==> config.mk <==
export PLATFORM = ihp-sg13g2
export DESIGN_NAME = pcs_rx_block_lock
export DESIGN_NICKNAME = d
export VERILOG_FILES = /design/src/rtl/pcs_rx_block_lock.sv
export SDC_FILE = /design/constraint.sdc
export NUM_CORES = 1
export LEC_CHECK = 0
export BUFFER_PORTS_ARGS = -buffer_cell sg13g2_buf_1
export CAP_MARGIN = 20
export CORE_UTILIZATION = 35
export CTS_BUF_LIST = sg13g2_buf_8
export DETAILED_ROUTE_END_ITERATION = 10
export GPL_TIMING_DRIVEN = 0
export PLACE_DENSITY = 0.62
export REMOVE_ABC_BUFFERS = 1
export SETUP_SLACK_MARGIN = 0.3
export SLEW_MARGIN = 10
export SYNTH_ARGS = -nofsm -noshare
export SYNTH_HDL_FRONTEND = slang
export SYNTH_SLANG_ARGS = --single-unit
==> constraint.sdc <==
create_clock -name i_clk -period 2.07 [get_ports i_clk]
set_input_delay 0 -clock i_clk [delete_from_list [all_inputs] [get_ports i_clk]]
set_output_delay 0 -clock i_clk [all_outputs]
set_load 0.01 [all_outputs]
==> src/rtl/pcs_rx_block_lock.sv <==
// 64b/66b block-lock controller: hunts for sync-header alignment with gearbox slips,
// then tracks invalid-header density per window to detect loss of lock.
module pcs_rx_block_lock #(
    parameter int unsigned SH_CNT_MAX   = 64,
    parameter int unsigned SH_INVLD_MAX = 16,
    parameter int unsigned SLIP_WAIT    = 32
) (
    input  logic       i_clk,
    input  logic       i_reset_n,
    input  logic       i_rx_hdr_valid,
    input  logic [1:0] i_rx_hdr,
    output logic       o_rx_slip,
    output logic       o_block_lock,
    output logic [7:0] o_slip_cnt
);

    localparam int unsigned SH_W   = $clog2(SH_CNT_MAX + 1);
    localparam int unsigned WAIT_W = $clog2(SLIP_WAIT + 1);

    typedef enum logic [1:0] {
        ST_TEST_SH   = 2'd0,
        ST_SLIP      = 2'd1,
        ST_SLIP_WAIT = 2'd2
    } state_t;

    state_t              state;
    logic [SH_W-1:0]     sh_cnt;
    logic [SH_W-1:0]     sh_invld_cnt;
    logic [WAIT_W-1:0]   wait_cnt;

    logic hdr_ok_c;
    logic win_end_c;
    logic invld_hit_c;
    logic sample_c;
    logic slip_now_c;

    // Header classification and the single condition that launches a slip.
    always_comb begin
        hdr_ok_c    = i_rx_hdr[1] ^ i_rx_hdr[0];
        win_end_c   = (sh_cnt == SH_W'(SH_CNT_MAX - 1));
        invld_hit_c = (sh_invld_cnt == SH_W'(SH_INVLD_MAX - 1));
        sample_c    = (state == ST_TEST_SH) && i_rx_hdr_valid;
        slip_now_c  = sample_c && !hdr_ok_c && (!o_block_lock || invld_hit_c);
    end

    always_ff @(posedge i_clk or negedge i_reset_n) begin
        if (!i_reset_n) begin
            state        <= ST_TEST_SH;
            sh_cnt       <= '0;
            sh_invld_cnt <= '0;
            wait_cnt     <= '0;
            o_rx_slip    <= 1'b0;
            o_block_lock <= 1'b0;
            o_slip_cnt   <= 8'd0;
        end else begin
            // Pulse is asserted on entry to SLIP so it is high exactly while in SLIP.
            o_rx_slip <= slip_now_c;
            if (slip_now_c && (o_slip_cnt != 8'hFF)) begin
                o_slip_cnt <= o_slip_cnt + 8'd1;
            end

            case (state)
                ST_TEST_SH: begin
                    if (slip_now_c) begin
                        state        <= ST_SLIP;
                        o_block_lock <= 1'b0;
                        sh_cnt       <= '0;
                        sh_invld_cnt <= '0;
                    end else if (i_rx_hdr_valid) begin
                        if (win_end_c) begin
                            o_block_lock <= 1'b1;
                            sh_cnt       <= '0;
                            sh_invld_cnt <= '0;
                        end else begin
                            sh_cnt <= SH_W'(sh_cnt + 1'b1);
                            if (!hdr_ok_c) begin
                                sh_invld_cnt <= SH_W'(sh_invld_cnt + 1'b1);
                            end
                        end
                    end
                end
                ST_SLIP: begin
                    state        <= ST_SLIP_WAIT;
                    sh_cnt       <= '0;
                    sh_invld_cnt <= '0;
                    wait_cnt     <= '0;
                end
                ST_SLIP_WAIT: begin
                    // Gearbox realigns; headers are meaningless until the wait expires.
                    if (wait_cnt == WAIT_W'(SLIP_WAIT - 1)) begin
                        state        <= ST_TEST_SH;
                        wait_cnt     <= '0;
                        sh_cnt       <= '0;
                        sh_invld_cnt <= '0;
                    end else begin
                        wait_cnt <= WAIT_W'(wait_cnt + 1'b1);
                    end
                end
                default: begin
                    state <= ST_TEST_SH;
                end
            endcase
        end
    end

endmodule
==> ihp-sg13g2_excerpts/config.mk <==
# From ihp-sg13g2/config.mk (excerpt)
# The design's config.mk overrides what is set with ?=.
export DONT_USE_CELLS += \
sg13g2_lgcp_1 \
sg13g2_sighold \
sg13g2_slgcp_1 \
sg13g2_dfrbp_2
export MIN_ROUTING_LAYER    ?= Metal2
export MAX_ROUTING_LAYER    ?= Metal5
==> ihp-sg13g2_excerpts/tech.lef <==
# From ihp-sg13g2/lef/sg13g2_tech.lef (excerpt)
LAYER Metal2
  TYPE ROUTING ;
  DIRECTION VERTICAL ;
  PITCH 0.48 ;
  WIDTH 0.20 ;
END Metal2
LAYER Metal3
  TYPE ROUTING ;
  DIRECTION HORIZONTAL ;
  PITCH 0.42 ;
  WIDTH 0.20 ;
END Metal3
LAYER Metal4
  TYPE ROUTING ;
  DIRECTION VERTICAL ;
  PITCH 0.48 ;
  WIDTH 0.20 ;
END Metal4
LAYER Metal5
  TYPE ROUTING ;
  DIRECTION HORIZONTAL ;
  PITCH 0.42 ;
  WIDTH 0.20 ;
END Metal5
# From ihp-sg13g2/lef/sg13g2_stdcell.lef (excerpt)
SITE CoreSite
  CLASS CORE ;
  SIZE 0.48 BY 3.78 ;
END CoreSite
==> ihp-sg13g2_excerpts/setRC.tcl <==
# From ihp-sg13g2/setRC.tcl (excerpt)
# Resistance in kohm and capacitance in pF, per um of wire. Final timing uses extracted values instead.
set_layer_rc -layer Metal2 -resistance 2.53519E-03 -capacitance 1.69121E-04
set_layer_rc -layer Metal3 -resistance 1.54329E-03 -capacitance 1.82832E-04
set_layer_rc -layer Metal4 -resistance 6.31424E-04 -capacitance 1.66454E-04
set_layer_rc -layer Metal5 -resistance 6.84051E-04 -capacitance 8.57431E-05
set_wire_rc -signal -resistance 2.07259E-03 -capacitance 1.73072E-04
set_wire_rc -clock -resistance 2.48603E-03 -capacitance 1.44812E-04
==> ihp-sg13g2_excerpts/cells.lib <==
/* Parts of the Liberty data used for synthesis and timing (excerpt, values as in the source). It
   holds, for a selection of cell families, the type with the most total area after synthesis of run
   1. Some cells of the worst setup path after layout of run 1 are included. Delay tables are given
   for some arcs of that path. Further tables are examples, with their first few index points only.
   Everything else is left out. */
/* ihp-sg13g2/lib/sg13g2_stdcell_typ_1p20V_25C.lib */
library (sg13g2_stdcell_typ_1p20V_25C) {
  delay_model : table_lookup;
  capacitive_load_unit (1,pf);
  leakage_power_unit : "1pW";
  time_unit : "1ns";
  voltage_unit : "1V";
  nom_temperature : 25;
  nom_voltage : 1.2;
  operating_conditions (sg13g2_stdcell_typ_1p20V_25C) {
    process : 1;
    temperature : 25;
    voltage : 1.2;
  }
  power_lut_template (POWER_7x7ds1) {
    variable_1 : input_transition_time;
    variable_2 : total_output_net_capacitance;
  }
  lu_table_template (TIMING_DELAY_7x7ds1) {
    variable_1 : input_net_transition;
    variable_2 : total_output_net_capacitance;
  }
  power_lut_template (passive_POWER_7x1ds1) {
    variable_1 : input_transition_time;
  }
  cell (sg13g2_dfrbpq_1) {
    area : 48.9888;
    cell_leakage_power : 510.516;
    pin (Q) {
      direction : "output";
      function : "IQ";
    }
    pin (CLK) {
      direction : "input";
      capacitance : 0.00276968;
      internal_power () {
        rise_power (passive_POWER_7x1ds1) {
          index_1 ("0.0186, 0.0966");
          values ( \
            "0.0110468, 0.0106605" \
          );
        }
      }
    }
    pin (D) {
      direction : "input";
      capacitance : 0.00141962;
    }
    pin (RESET_B) {
      direction : "input";
      capacitance : 0.00508666;
    }
    ff (IQ,IQN) {
      clear : "RESET_B'";
      clocked_on : "CLK";
      next_state : "D";
    }
  }
  cell (sg13g2_nand3_1) {
    area : 9.072;
    cell_leakage_power : 87.1848;
    pin (Y) {
      direction : "output";
      function : "!(A*B*C)";
      internal_power () {
        related_pin : "C";
        rise_power (POWER_7x7ds1) {
          index_1 ("0.0186, 0.0966");
          index_2 ("0.001, 0.0234");
          values ( \
            "0.00232837, 0.00234017", \
            "0.00211818, 0.00223454" \
          );
        }
      }
    }
    pin (A) {
      direction : "input";
      capacitance : 0.00287977;
    }
    pin (B) {
      direction : "input";
      capacitance : 0.00300949;
    }
    pin (C) {
      direction : "input";
      capacitance : 0.00297917;
    }
  }
  cell (sg13g2_nand4_1) {
    area : 10.8864;
    pin (Y) {
      direction : "output";
      function : "!(A*B*C*D)";
      timing () {
        related_pin : "B";
        timing_sense : negative_unate;
        timing_type : combinational;
        cell_fall (TIMING_DELAY_7x7ds1) {
          index_1 ("0.0186, 0.0966, 0.174, 0.3294, 0.6408, 1.263, 2.5074");
          index_2 ("0.001, 0.0234, 0.039, 0.0648, 0.108, 0.18, 0.3");
          values ( \
            "0.0712232, 0.249198, 0.371532, 0.573904, 0.912287, 1.4768, 2.41725", \
            "0.0971045, 0.281225, 0.404159, 0.607289, 0.945852, 1.51009, 2.45048", \
            "0.115536, 0.311595, 0.435433, 0.638403, 0.97753, 1.54208, 2.48256", \
            "0.142168, 0.366828, 0.495835, 0.701153, 1.0408, 1.60588, 2.54714", \
            "0.179651, 0.458491, 0.602686, 0.821321, 1.16821, 1.73442, 2.67545", \
            "0.235331, 0.597597, 0.774187, 1.02576, 1.4034, 1.98936, 2.93715", \
            "0.322433, 0.80121, 1.02814, 1.34115, 1.78887, 2.44142, 3.4374" \
          );
        }
      }
    }
    pin (A) {
      direction : "input";
      capacitance : 0.00287103;
    }
    pin (B) {
      direction : "input";
      capacitance : 0.00301034;
    }
    pin (C) {
      direction : "input";
      capacitance : 0.00302907;
    }
    pin (D) {
      direction : "input";
      capacitance : 0.00299934;
    }
  }
  cell (sg13g2_o21ai_1) {
    area : 9.072;
    cell_leakage_power : 126.64;
    pin (Y) {
      direction : "output";
      function : "!((A1+A2)*B1)";
      timing () {
        related_pin : "A1";
        timing_sense : negative_unate;
        timing_type : combinational;
        cell_rise (TIMING_DELAY_7x7ds1) {
          index_1 ("0.0186, 0.0966, 0.174, 0.3294, 0.6408, 1.263, 2.5074");
          index_2 ("0.001, 0.0234, 0.039, 0.0648, 0.108, 0.18, 0.3");
          values ( \
            "0.0668415, 0.223627, 0.330984, 0.508018, 0.804765, 1.29807, 2.12143", \
            "0.0953483, 0.256032, 0.363672, 0.540956, 0.837477, 1.33134, 2.15476", \
            "0.113884, 0.283765, 0.391799, 0.569293, 0.86581, 1.36012, 2.18272", \
            "0.14018, 0.334521, 0.447091, 0.626565, 0.923634, 1.41808, 2.24234", \
            "0.177062, 0.419033, 0.545726, 0.737104, 1.04045, 1.5361, 2.35958", \
            "0.230108, 0.545586, 0.69841, 0.92049, 1.25197, 1.76604, 2.59242", \
            "0.311662, 0.729801, 0.929623, 1.20332, 1.59581, 2.17108, 3.04503" \
          );
        }
      }
    }
    pin (A1) {
      direction : "input";
      capacitance : 0.00337155;
    }
    pin (A2) {
      direction : "input";
      capacitance : 0.0033406;
    }
    pin (B1) {
      direction : "input";
      capacitance : 0.00320963;
    }
  }
}
# Cells and area after synthesis of run 1, for the excerpt's cell types
# synth_cells_by_type
cell	count	area_um2
dfrbpq_1	32	1567.6
nand3_1	23	208.7
o21ai_1	19	172.4
nand4_1	8	87.1
types not in the excerpt (26)	106	1041.3
all cells	188	3077.0

# Worst setup path after layout of run 1, arc by arc
# Extracted parasitics: loads include the wires, and delays are computed at the effective capacitance, not at the whole load.
# layout_path_start
kind	register to register
launch_clock_arrival_ns	0.1664
# layout_path_arcs
cell	pins	edges	wire_delay_in_ns	in_slew_ns	output_load_pF	cell_delay_ns	t_out_ns
dfrbpq_1	CLK -> Q	rise -> rise	0.0000	0.0245	0.0297	0.2417	0.4081
nand4_1	B -> Y	rise -> fall	0.0003	0.1259	0.0135	0.2095	0.6179
o21ai_1	A1 -> Y	fall -> rise	0.0002	0.1853	0.0272	0.3136	0.9317
and2_1	B -> X	rise -> rise	0.0004	0.2964	0.0292	0.2357	1.1679
nand4_1	C -> Y	rise -> fall	0.0006	0.1279	0.0119	0.2026	1.3710
mux2_1	S -> X	fall -> rise	0.0002	0.1663	0.0017	0.1696	1.5407
# layout_path_end
arrival_ns	1.5407
required_time_ns	2.1190
setup_slack_ns	0.5783

==> summary.txt, run 1 <==
Run status
  • Status: completed

Final layout
  • # nets final: 223
  • # diodes: 0
  • Post-route insts no fill: 216
  • Final Cell Area: 3409 sq um
  • Most frequent cells in the layout: dfrbpq_1, buf_1, nand3_1
  • Multi-input gate area: 1412 sq um
  • Storage cell area: 1568 sq um
  • Area growth, synth to finish: 10.79%
  • Leading cell type in the layout, fill and taps excluded: dfrbpq_1
  • Fraction of layout cells with a size suffix above 1: 6.019%
  • FILL cells: 531
  • Final core utilization: 40.36%

Floorplan
  • Die Y: 128.8 um
  • I/O pins: 15
  • FP Rows: 24
  • Core ar.: 8448 sq um
  • Well Taps: 0
  • Die Width: 128.8 um
  • Initial Utilization: 36.43%
  • Die area: 16,580 sq um

Pwr
  • Internal Pwr Total: 0.001543 W
  • Pwr dens: 600.7 nW/um^2
  • Leakage: 329.9 nW
  • VDD IR max: 3872 uV
  • Seq pwr share: 56.8%
  • Gate power share: 19.7%
  • Clock share of power: 23.5%
  • Final Power: 0.002048 W
  • Net Sw Frac: 24.63%
  • P_sw: 0.0005044 W

Detailed routing
  • Routed WL: 4.773 mm
  • DRT Pass-1 Iters: 4
  • Remaining DRCs: 0
  • Routed length per instance: 22.10 um
  • 1st-iter DRT viols: 57
  • Routed via count: 1,379
  • Remaining antenna violation count: 0
  • Vias per Instance: 6.384

GRT
  • Total grt overflow: 0
  • All-Layer GR Usage: 4.541%
  • Largest net degree at the start of global routing: 9
  • Antenna violations before repair: 0
  • Vias in the first global route: 1,405
  • First-pass GRT wire length: 8.100 mm

Synth
  • Top cell type by total area after synthesis: dfrbpq_1
  • Synthesized area: 3077 sq um
  • Area fraction of the dominant cell type after synthesis: 50.95%
  • Yosys warns: 1
  • Synth Instances: 188
  • Netlist cell types: 30
  • Yosys reg bits: 32
  • Synth top area cells: dfrbpq_1, nand3_1, o21ai_1, nand2b_1, nand2_1
  • Seq/Total Area, Yosys: 50.95%
  • Post-Syn Area per Cell: 16.37 sq um

Clock tree
  • Total clock sinks: 32
  • CTS tree: done
  • Clock tree buffer depth: 2
  • Cts repair resizes: 0
  • Worst skew pair latency: 0.17 ns
  • Cts hold-fix bufs: 0
  • Clock transition at the registers of the reported paths: 0.02 ns
  • Postcts setup bufs: 0
  • CTS Buf Count: 9
  • Root buf cell: buf_8
  • Htree depth: 3

Setup path
  • Crit path required time: 2.12 ns
  • Startpoint Class: register
  • WS Path Type: register to register
  • Worst r2r dst: o_slip_cnt[6]
  • Reg-to-reg slack, setup: 0.58 ns
  • Reg-to-Reg Start: sh_invld_cnt[0]
  • Critical Path End Type: register
  • Critical Path Fanout Max: 8
  • Worst endpoint data arrival time: 1.54 ns
  • R2R depth: 5

Timing
  • Fin crit period: 1.492 ns
  • Worst Tran Pin Value: 0.4352 ns
  • Final setup fails: 0
  • Unrepaired setup endpoints after global routing: false
  • Setup Skew: 0.002359 ns
  • Slew HR: 82.64%
  • Max-fanout violation count: 0
  • Final hold violations: 0
  • Max Fclk: 0.6704 GHz
  • Max-slew violations: 0
  • Setup TNS: 0 ns
  • Final period utilization: 72.06%

Flow run
  • Max Cap Viol: 0

Worst hold path
  • Worst Hold Class: input pin to register
  • Hold Path Sink: o_block_lock
  • Worst Hold Launch: i_rx_hdr_valid
  • Worst Hold Depth: 4

Placement
  • IO Port Bufs: 14
  • Final HPWL DP: 3.498 mm
  • RePlAce Congestion: 0.4828
  • Placed Area: 3197 sq um
  • Dpl cells: 207
-- cell type report --
cell class | instances | area share, %
inverter | 8 | 1.277
timing repair buffer | 24 | 5.109
clock buffer | 9 | 6.227
sequential | 32 | 45.98
multi-input combinational | 143 | 41.40
-- cell families (layout without fill, tap and decap cells) --
logic type | after synthesis | count (layout) | synth area share (%)
muxes | 2 | 2 | 1.179
xor gates and xnor gates | 5 | 5 | 2.359
buffers and inverters | 13 | 41 | 3.184
AOI/OAI and AO/OA | 35 | 35 | 10.96
and+or+nand+nor | 101 | 101 | 31.37
DFF | 32 | 32 | 50.95
-- worst max path at each step --
stage	startpoint	to	slack (ns)
3_3_place_gp	sh_invld_cnt[0]	o_slip_cnt[6]	0.59
6_report	sh_invld_cnt[0]	o_slip_cnt[6]	0.58
2_1_floorplan	sh_invld_cnt[0]	o_slip_cnt[6]	0.81
3_5_place_dp	sh_invld_cnt[0]	o_slip_cnt[6]	0.56
5_1_grt	sh_invld_cnt[0]	o_slip_cnt[6]	0.36
4_1_cts	sh_invld_cnt[0]	o_slip_cnt[6]	0.56
-- synthesized netlist by cell type --
cell,count
nand2b_1,14
nand3b_1,1
buf_1,3
and3_1,2
a22oi_1,5
xor2_1,1
buf_2,1
nand3_1,23
nor3_1,6
xnor2_1,4
a21oi_2,1
or4_1,1
or2_1,3
nand2_1,13
mux2_1,2
buf_8,1
nand4_1,8
and2_1,10
nor2b_1,5
nor4_1,1
a221oi_1,1
and4_1,2
or3_1,5
nor2_1,4
o21ai_1,19
dfrbpq_1,32
a21oi_1,9
and4_2,1
inv_1,8
or3_2,2
-- power by group through the flow --
stage,Combinational [W],Clock (W),Sequential (W)
2_1_floorplan,0.000270,0,0.00117
3_3_place_gp,0.000372,0,0.00118
3_5_place_dp,0.000406,0,0.00117
4_1_cts,0.000409,0.000494,0.00116
5_1_grt,0.000459,0.000521,0.00118
6_report,0.000404,0.000482,0.00116
-- state kept, by name (all words and copies together), names as in the netlist --
name,cells
o_slip_cnt,8
sh_invld_cnt,7
sh_cnt,7
o_block_lock,1
wait_cnt,6
state,2
o_rx_slip,1
-- routing by layer --
metal / track usage (%) / up-vias / wire length (um)
Metal2: 10.69 / 599 / 2491
Metal1: - / 757 / -
Metal5: 0 / - / 0
Metal4: 0.2873 / 0 / 146
Metal3: 7.569 / 23 / 2135
-- stage by stage --
stage / setup WS (ns) / hold WS (ns)
after floorplan: 0.8143 / 0.09701
after global placement: 0.5923 / 0.2356
after detailed placement: 0.5609 / 0.2349
after CTS: 0.5630 / 0.1224
after global routing: 0.3596 / 0.1470
final: 0.5783 / 0.1342
-- critical path, cell delays in order (launching register included) --
cell,delay [ns]
dfrbpq_1,0.24
nand4_1,0.21
o21ai_1,0.31
and2_1,0.24
nand4_1,0.20
mux2_1,0.17
No activity file was read; power rests on OpenSTA's default activity.
==> inputs of run 2 (changes only) <==
--- a/config.mk
+++ b/config.mk
@@ -11,7 +11,7 @@
 export CTS_BUF_LIST = sg13g2_buf_8
 export DETAILED_ROUTE_END_ITERATION = 10
 export GPL_TIMING_DRIVEN = 0
-export PLACE_DENSITY = 0.62
+export PLACE_DENSITY = 0.64
 export REMOVE_ABC_BUFFERS = 1
 export SETUP_SLACK_MARGIN = 0.3
 export SLEW_MARGIN = 10
==> constraint.sdc (replaced) <==
create_clock -name i_clk -period 1.3 [get_ports i_clk]
set_input_delay 0 -clock i_clk [delete_from_list [all_inputs] [get_ports i_clk]]
set_output_delay 0 -clock i_clk [all_outputs]
set_load 0.01 [all_outputs]
==> run 2 against run 1 <==
Net effect:
- routed wire length increased by 20%
- final cell count increased by 24%
- via count increased by 16%
- sequential power increased by 59%
==> summary.txt, run 2 (synthesis gave the netlist of run 1 again) <==
Detailed routing
  • Remaining antenna violation count: 0
  • Remaining DRCs: 0
  • Routed WL: 5.727 mm
  • Routed via count: 1,593
  • Metal3 Wirelength: 2.282 mm
  • Routed length per instance: 21.45 um
  • Metal4 WL post-DR: 186 um
  • Metal2 WL: 3.258 mm
  • Vias per Instance: 5.966
  • DRT Pass-1 Iters: 4
  • 1st-iter DRT viols: 90

Final layout
  • Leading cell type in the layout, fill and taps excluded: buf_1
  • Area growth, synth to finish: 30.31%
  • Storage cell area: 1589 sq um
  • Biggest register: o_slip_cnt
  • # diodes: 0
  • Max reg flops: 8
  • Regs by FF count: o_slip_cnt (8), sh_cnt (7), sh_invld_cnt (7)
  • Fraction of layout cells with a size suffix above 1: 19.48%
  • # nets final: 274
  • Post-route insts no fill: 267
  • FILL cells: 499
  • Most frequent cells in the layout: buf_1, nand3_1, dfrbpq_1
  • Multi-input gate area: 1473 sq um

Setup path
  • CP bufs+invs: 0
  • CP dominant cell by count: nand4_1
  • CP delay by family, top: simple AND/OR/NAND/NOR gates
  • Reg-to-Reg Start: sh_invld_cnt[0]
  • Crit-path cells: nand4_1, o21ai_1, and2_2, nand4_1, mux2_1
  • CP max stage cell: o21ai_1
  • R2R depth: 5
  • Worst r2r dst: o_slip_cnt[6]
  • Startpoint Class: register
  • Reg-to-reg slack, setup: 0.13 ns
  • Crit path required time: 1.35 ns
  • Critical Path Fanout Max: 3
  • Max incr delay on CP: 0.20 ns
  • Worst endpoint data arrival time: 1.22 ns
  • WS Path Type: register to register
  • Critical Path End Type: register

GRT
  • Antenna violations before repair: 0
  • First-pass GRT wire length: 9.316 mm
  • Vias in the first global route: 1,629
  • Total grt overflow: 0
  • Largest net degree at the start of global routing: 9
  • All-Layer GR Usage: 5.104%

Clock tree
  • CTS Buf Count: 9
  • Clock transition at the registers of the reported paths: 0.03 ns
  • Total clock sinks: 32
  • Htree depth: 3
  • Worst skew pair latency: 0.17 ns
  • CTS tree: done
  • Cts hold-fix bufs: 0
  • Clock tree buffer depth: 2
  • Root buf cell: buf_8

Floorplan
  • Die Width: 128.8 um
  • Die area: 16,580 sq um
  • FP Rows: 24
  • I/O pins: 15
  • Die Y: 128.8 um
  • Well Taps: 0
  • Initial Utilization: 36.43%
  • Core ar.: 8448 sq um

Timing
  • Max-slew violations: 0
  • Hold Slack: 0.1466 ns
  • Slew HR: 90.24%
  • Worst Tran Pin Value: 0.2446 ns
  • Max-fanout violation count: 0
  • Setup Skew: 0.003681 ns
  • Max Fclk: 0.8564 GHz
  • Final setup fails: 0
  • Final hold violations: 0
  • Setup TNS: 0 ns
  • Fin crit period: 1.168 ns
  • Final period utilization: 89.82%
  • Unrepaired setup endpoints after global routing: true

Placement
  • IO Port Bufs: 14
  • RePlAce Congestion: 0.4847
  • Final HPWL DP: 3.583 mm
  • Dpl cells: 207

Flow run
  • Max Cap Viol: 0

Worst hold path
  • Worst Hold Depth: 4
  • Hold Path Sink: o_block_lock
  • Worst Hold Launch: i_rx_hdr_valid
  • Worst Hold Class: input pin to register

Run status
  • Status: completed

Pwr
  • VDD IR max: 9214 uV
  • Leakage: 301.5 nW
  • Final Power: 0.003641 W
  • Pwr dens: 908.0 nW/um^2
==> run 2: cell count changes in the layout (fill, tap and decap cells not counted), sizes merged <==
cell  change
buf      +51
==> run 2: power breakdown <==
group	total (W)	switching, W	internal (W)
sequential	0.00185	0.000153	0.00170
combinational	0.00101	0.000525	0.000488
clock	0.000778	0.000272	0.000506
==> run 2: routing by layer <==
metal / track usage, % / vias up / share of wire, %
Metal4: 0.4309 / 0 / 3.2
Metal5: 0 / - / 0
Metal3: 7.591 / 36 / 40
Metal2: 13.10 / 701 / 57
Metal1: - / 856 / -
==> run 2: tightest hold or removal path: stages <==
cell and delay (ns):
buf_1 0.09, and2_1 0.09, a21oi_2 0.07, nor2_2 0.04
==> run 2: stage by stage <==
stage          utilization (%)  area, sq um  worst slack (ns)
2_1_floorplan                -         3023           0.04429
3_3_place_gp             36.98         3124           -0.1879
3_5_place_dp             37.84         3197           -0.2238
4_1_cts                  46.28         3910            0.1402
5_1_grt                  47.47         4010           0.04546
6_report                 47.47         4010            0.1323
==> run 2: worst max-delay path by stage <==
| stage | startpoint | to | slack (ns) | depth (start not counted) |
|---|---|---|---|---|
| floorplan | sh_invld_cnt[0] | o_slip_cnt[6] | 0.04 | 5 |
| global placement | sh_invld_cnt[0] | o_slip_cnt[6] | -0.19 | 5 |
| detailed placement | state[0] | sh_invld_cnt[6] | -0.22 | 7 |
| CTS | sh_invld_cnt[3] | o_slip_cnt[3] | 0.14 | 6 |
| global route | sh_invld_cnt[0] | o_slip_cnt[6] | 0.05 | 5 |
| finish | sh_invld_cnt[0] | o_slip_cnt[6] | 0.13 | 5 |
==> run 2: cell type report <==
class	instances	area share [%]
clock buffers	9	5.294
inverters	8	1.403
multi-input cells	143	36.74
flip-flops and latches	32	39.64
repair buffers	75	16.92
==> run 2: timing repair <==
| item | in CTS | in global routing |
|---|---|---|
| gates resized for setup | 39 | 9 |
| setup endpoints to repair | 26 | 30 |
| setup buffers | 43 | 8 |
| pin swaps | 20 | 18 |
==> inputs of run 3 (changes only) <==
--- a/config.mk
+++ b/config.mk
@@ -7,11 +7,11 @@
 export LEC_CHECK = 0
 export BUFFER_PORTS_ARGS = -buffer_cell sg13g2_buf_1
 export CAP_MARGIN = 20
-export CORE_UTILIZATION = 35
+export CORE_UTILIZATION = 54
 export CTS_BUF_LIST = sg13g2_buf_8
 export DETAILED_ROUTE_END_ITERATION = 10
 export GPL_TIMING_DRIVEN = 0
-export PLACE_DENSITY = 0.64
+export PLACE_DENSITY = 0.88
 export REMOVE_ABC_BUFFERS = 1
 export SETUP_SLACK_MARGIN = 0.3
 export SLEW_MARGIN = 10
==> run 3 against run 2 <==
Net effect:
- sequential share of layout area is 1.0 points higher
- clock skew is 0.0014 ns higher
- worst hold slack better by 0.015 ns
- critical path depth increased by 2
- clock-buffer cell count unchanged
- register-to-register slack lost 0.04 ns
- sequential power about the same
- die area is 26% lower
- critical path type unchanged
- largest cell class unchanged
==> summary.txt, run 3 (synthesis gave the netlist of run 1 again) <==
Run status
  • Status: completed

Timing
  • Max Fclk: 0.8258 GHz
  • Final setup fails: 0
  • Slew HR: 90.40%
  • Final period utilization: 93.15%
  • Hold Slack: 0.1613 ns
  • Max-slew violations: 0
  • Setup ws final: 0.08901 ns
  • Max-fanout violation count: 0
  • Worst Tran Pin Value: 0.2406 ns
  • Final hold violations: 0
  • Fin crit period: 1.211 ns
  • Unrepaired setup endpoints after global routing: true
  • Setup Skew: 0.005043 ns

Clock tree
  • CTS tree: done
  • Htree depth: 3
  • Total clock sinks: 32
  • Root buf cell: buf_8
  • Clock tree buffer depth: 2
  • Clock transition at the registers of the reported paths: 0.03 ns
  • Worst skew pair latency: 0.17 ns
  • CTS Buf Count: 9

Final layout
  • # diodes: 0
  • Fraction of layout cells with a size suffix above 1: 21.46%
  • Area growth, synth to finish: 27.59%
  • # nets final: 268
  • FILL cells: 205
  • Most frequent cells in the layout: buf_1, nand3_1, o21ai_1
  • Max reg flops: 8
  • Final Cell Area: 3926 sq um
  • Biggest register: o_slip_cnt
  • Leading cell type in the layout, fill and taps excluded: buf_1
  • Regs by FF count: o_slip_cnt (8), sh_cnt (7), sh_invld_cnt (7)

Setup path
  • R2R depth: 7
  • Crit path required time: 1.34 ns
  • Reg-to-Reg Start: state[0]
  • Critical Path Fanout Max: 5
  • Reg-to-reg slack, setup: 0.09 ns
  • Worst r2r dst: o_slip_cnt[6]
  • Worst endpoint data arrival time: 1.25 ns
  • Startpoint Class: register
  • Critical Path End Type: register
  • WS Path Type: register to register

GRT
  • All-Layer GR Usage: 7.610%
  • Antenna violations before repair: 0
  • Total grt overflow: 0
  • Largest net degree at the start of global routing: 9
  • First-pass GRT wire length: 10.34 mm
  • Vias in the first global route: 1,657

Placement
  • IO Port Bufs: 14
  • Placed Area: 3197 sq um
  • RePlAce Congestion: 0.4475
  • Final HPWL DP: 3.387 mm
  • Dpl ws: -0.1713 ns

Pwr
  • Leakage: 124.8 nW
  • VDD IR max: 8634 uV
  • Final Power: 0.003625 W
  • Pwr dens: 923.3 nW/um^2

Floorplan
  • Die area: 12,210 sq um
  • Die Width: 110.5 um
  • Die Y: 110.5 um
  • Well Taps: 0
  • I/O pins: 15
  • Initial Utilization: 57.22%
  • FP Rows: 19
  • Core ar.: 5378 sq um

Detailed routing
  • Vias per Instance: 6.943
  • Metal4 WL post-DR: 892 um
  • 1st-iter DRT viols: 322
  • Metal3 Wirelength: 2.599 mm
  • Routed length per instance: 26.43 um
  • Uppermost layer routed: Metal4
  • Routed WL: 6.899 mm
  • Routed via count: 1,812
  • DRT Pass-1 Iters: 4
  • Remaining antenna violation count: 0
  • Metal2 WL: 3.407 mm
  • Remaining DRCs: 0

Worst hold path
  • Hold Path Sink: o_block_lock
  • Worst Hold Class: input pin to register
  • Worst Hold Depth: 4
  • Worst Hold Launch: i_rx_hdr_valid

Flow run
  • Max Cap Viol: 0
==> run 3: power breakdown <==
part / switching (W) / internal, W
clock: 0.000278 / 0.000507
sequential: 0.000155 / 0.00170
combinational: 0.000546 / 0.000436
total: 0.000979 / 0.00265
==> run 3: per-layer routing <==
metal	track usage [%]	up-vias
Metal5	0	-
Metal4	0.4751	0
Metal3	10.22	134
Metal2	21.30	827
Metal1	-	851
==> run 3: repair_timing <==
action,4_1_cts,5_1_grt
hold buffers,0,0
pin swaps,24,23
gates resized for setup,36,10
setup buffers,33,12
setup endpoints to repair,25,25
==> run 3: worst max path at each step <==
stage	startpoint	endpoint	slack, ns	depth (start not counted)
6_report	state[0]	o_slip_cnt[6]	0.09	7
2_1_floorplan	sh_invld_cnt[0]	o_slip_cnt[6]	0.04	5
3_3_place_gp	sh_invld_cnt[0]	o_slip_cnt[6]	-0.13	5
3_5_place_dp	sh_invld_cnt[0]	o_slip_cnt[6]	-0.17	5
5_1_grt	sh_invld_cnt[2]	sh_invld_cnt[2]	0.03	7
4_1_cts	sh_invld_cnt[3]	o_slip_cnt[6]	0.17	5
==> run 3: critical path, stage by stage, from the launching register on <==
cell and delay, ns:
dfrbpq_2 0.18, buf_8 0.08, buf_16 0.07, nor2_2 0.08, and3_2 0.18, and2_2 0.13
nand4_1 0.17, mux2_1 0.19
==> run 3: final cells by class <==
cell class / count / area [sq um] / share of cell area (%)
Sequential cell: 32 / 1597 / 40.67
Multi-Input combinational cell: 143 / 1473 / 37.52
Timing Repair Buffer: 69 / 598.8 / 15.25
Clock buffer: 9 / 212.3 / 5.407
Inverter: 8 / 45.36 / 1.155
==> run 3: per-stage QoR <==
stage / cells / setup TNS (ns) / util (%)
2_1_floorplan: 183 / 0 / -
3_3_place_gp: 197 / -0.5205 / 58.10
3_5_place_dp: 207 / -1.546 / 59.45
4_1_cts: 249 / 0 / 70.55
5_1_grt: 261 / 0 / 73.01
6_report: 261 / 0 / 73.01
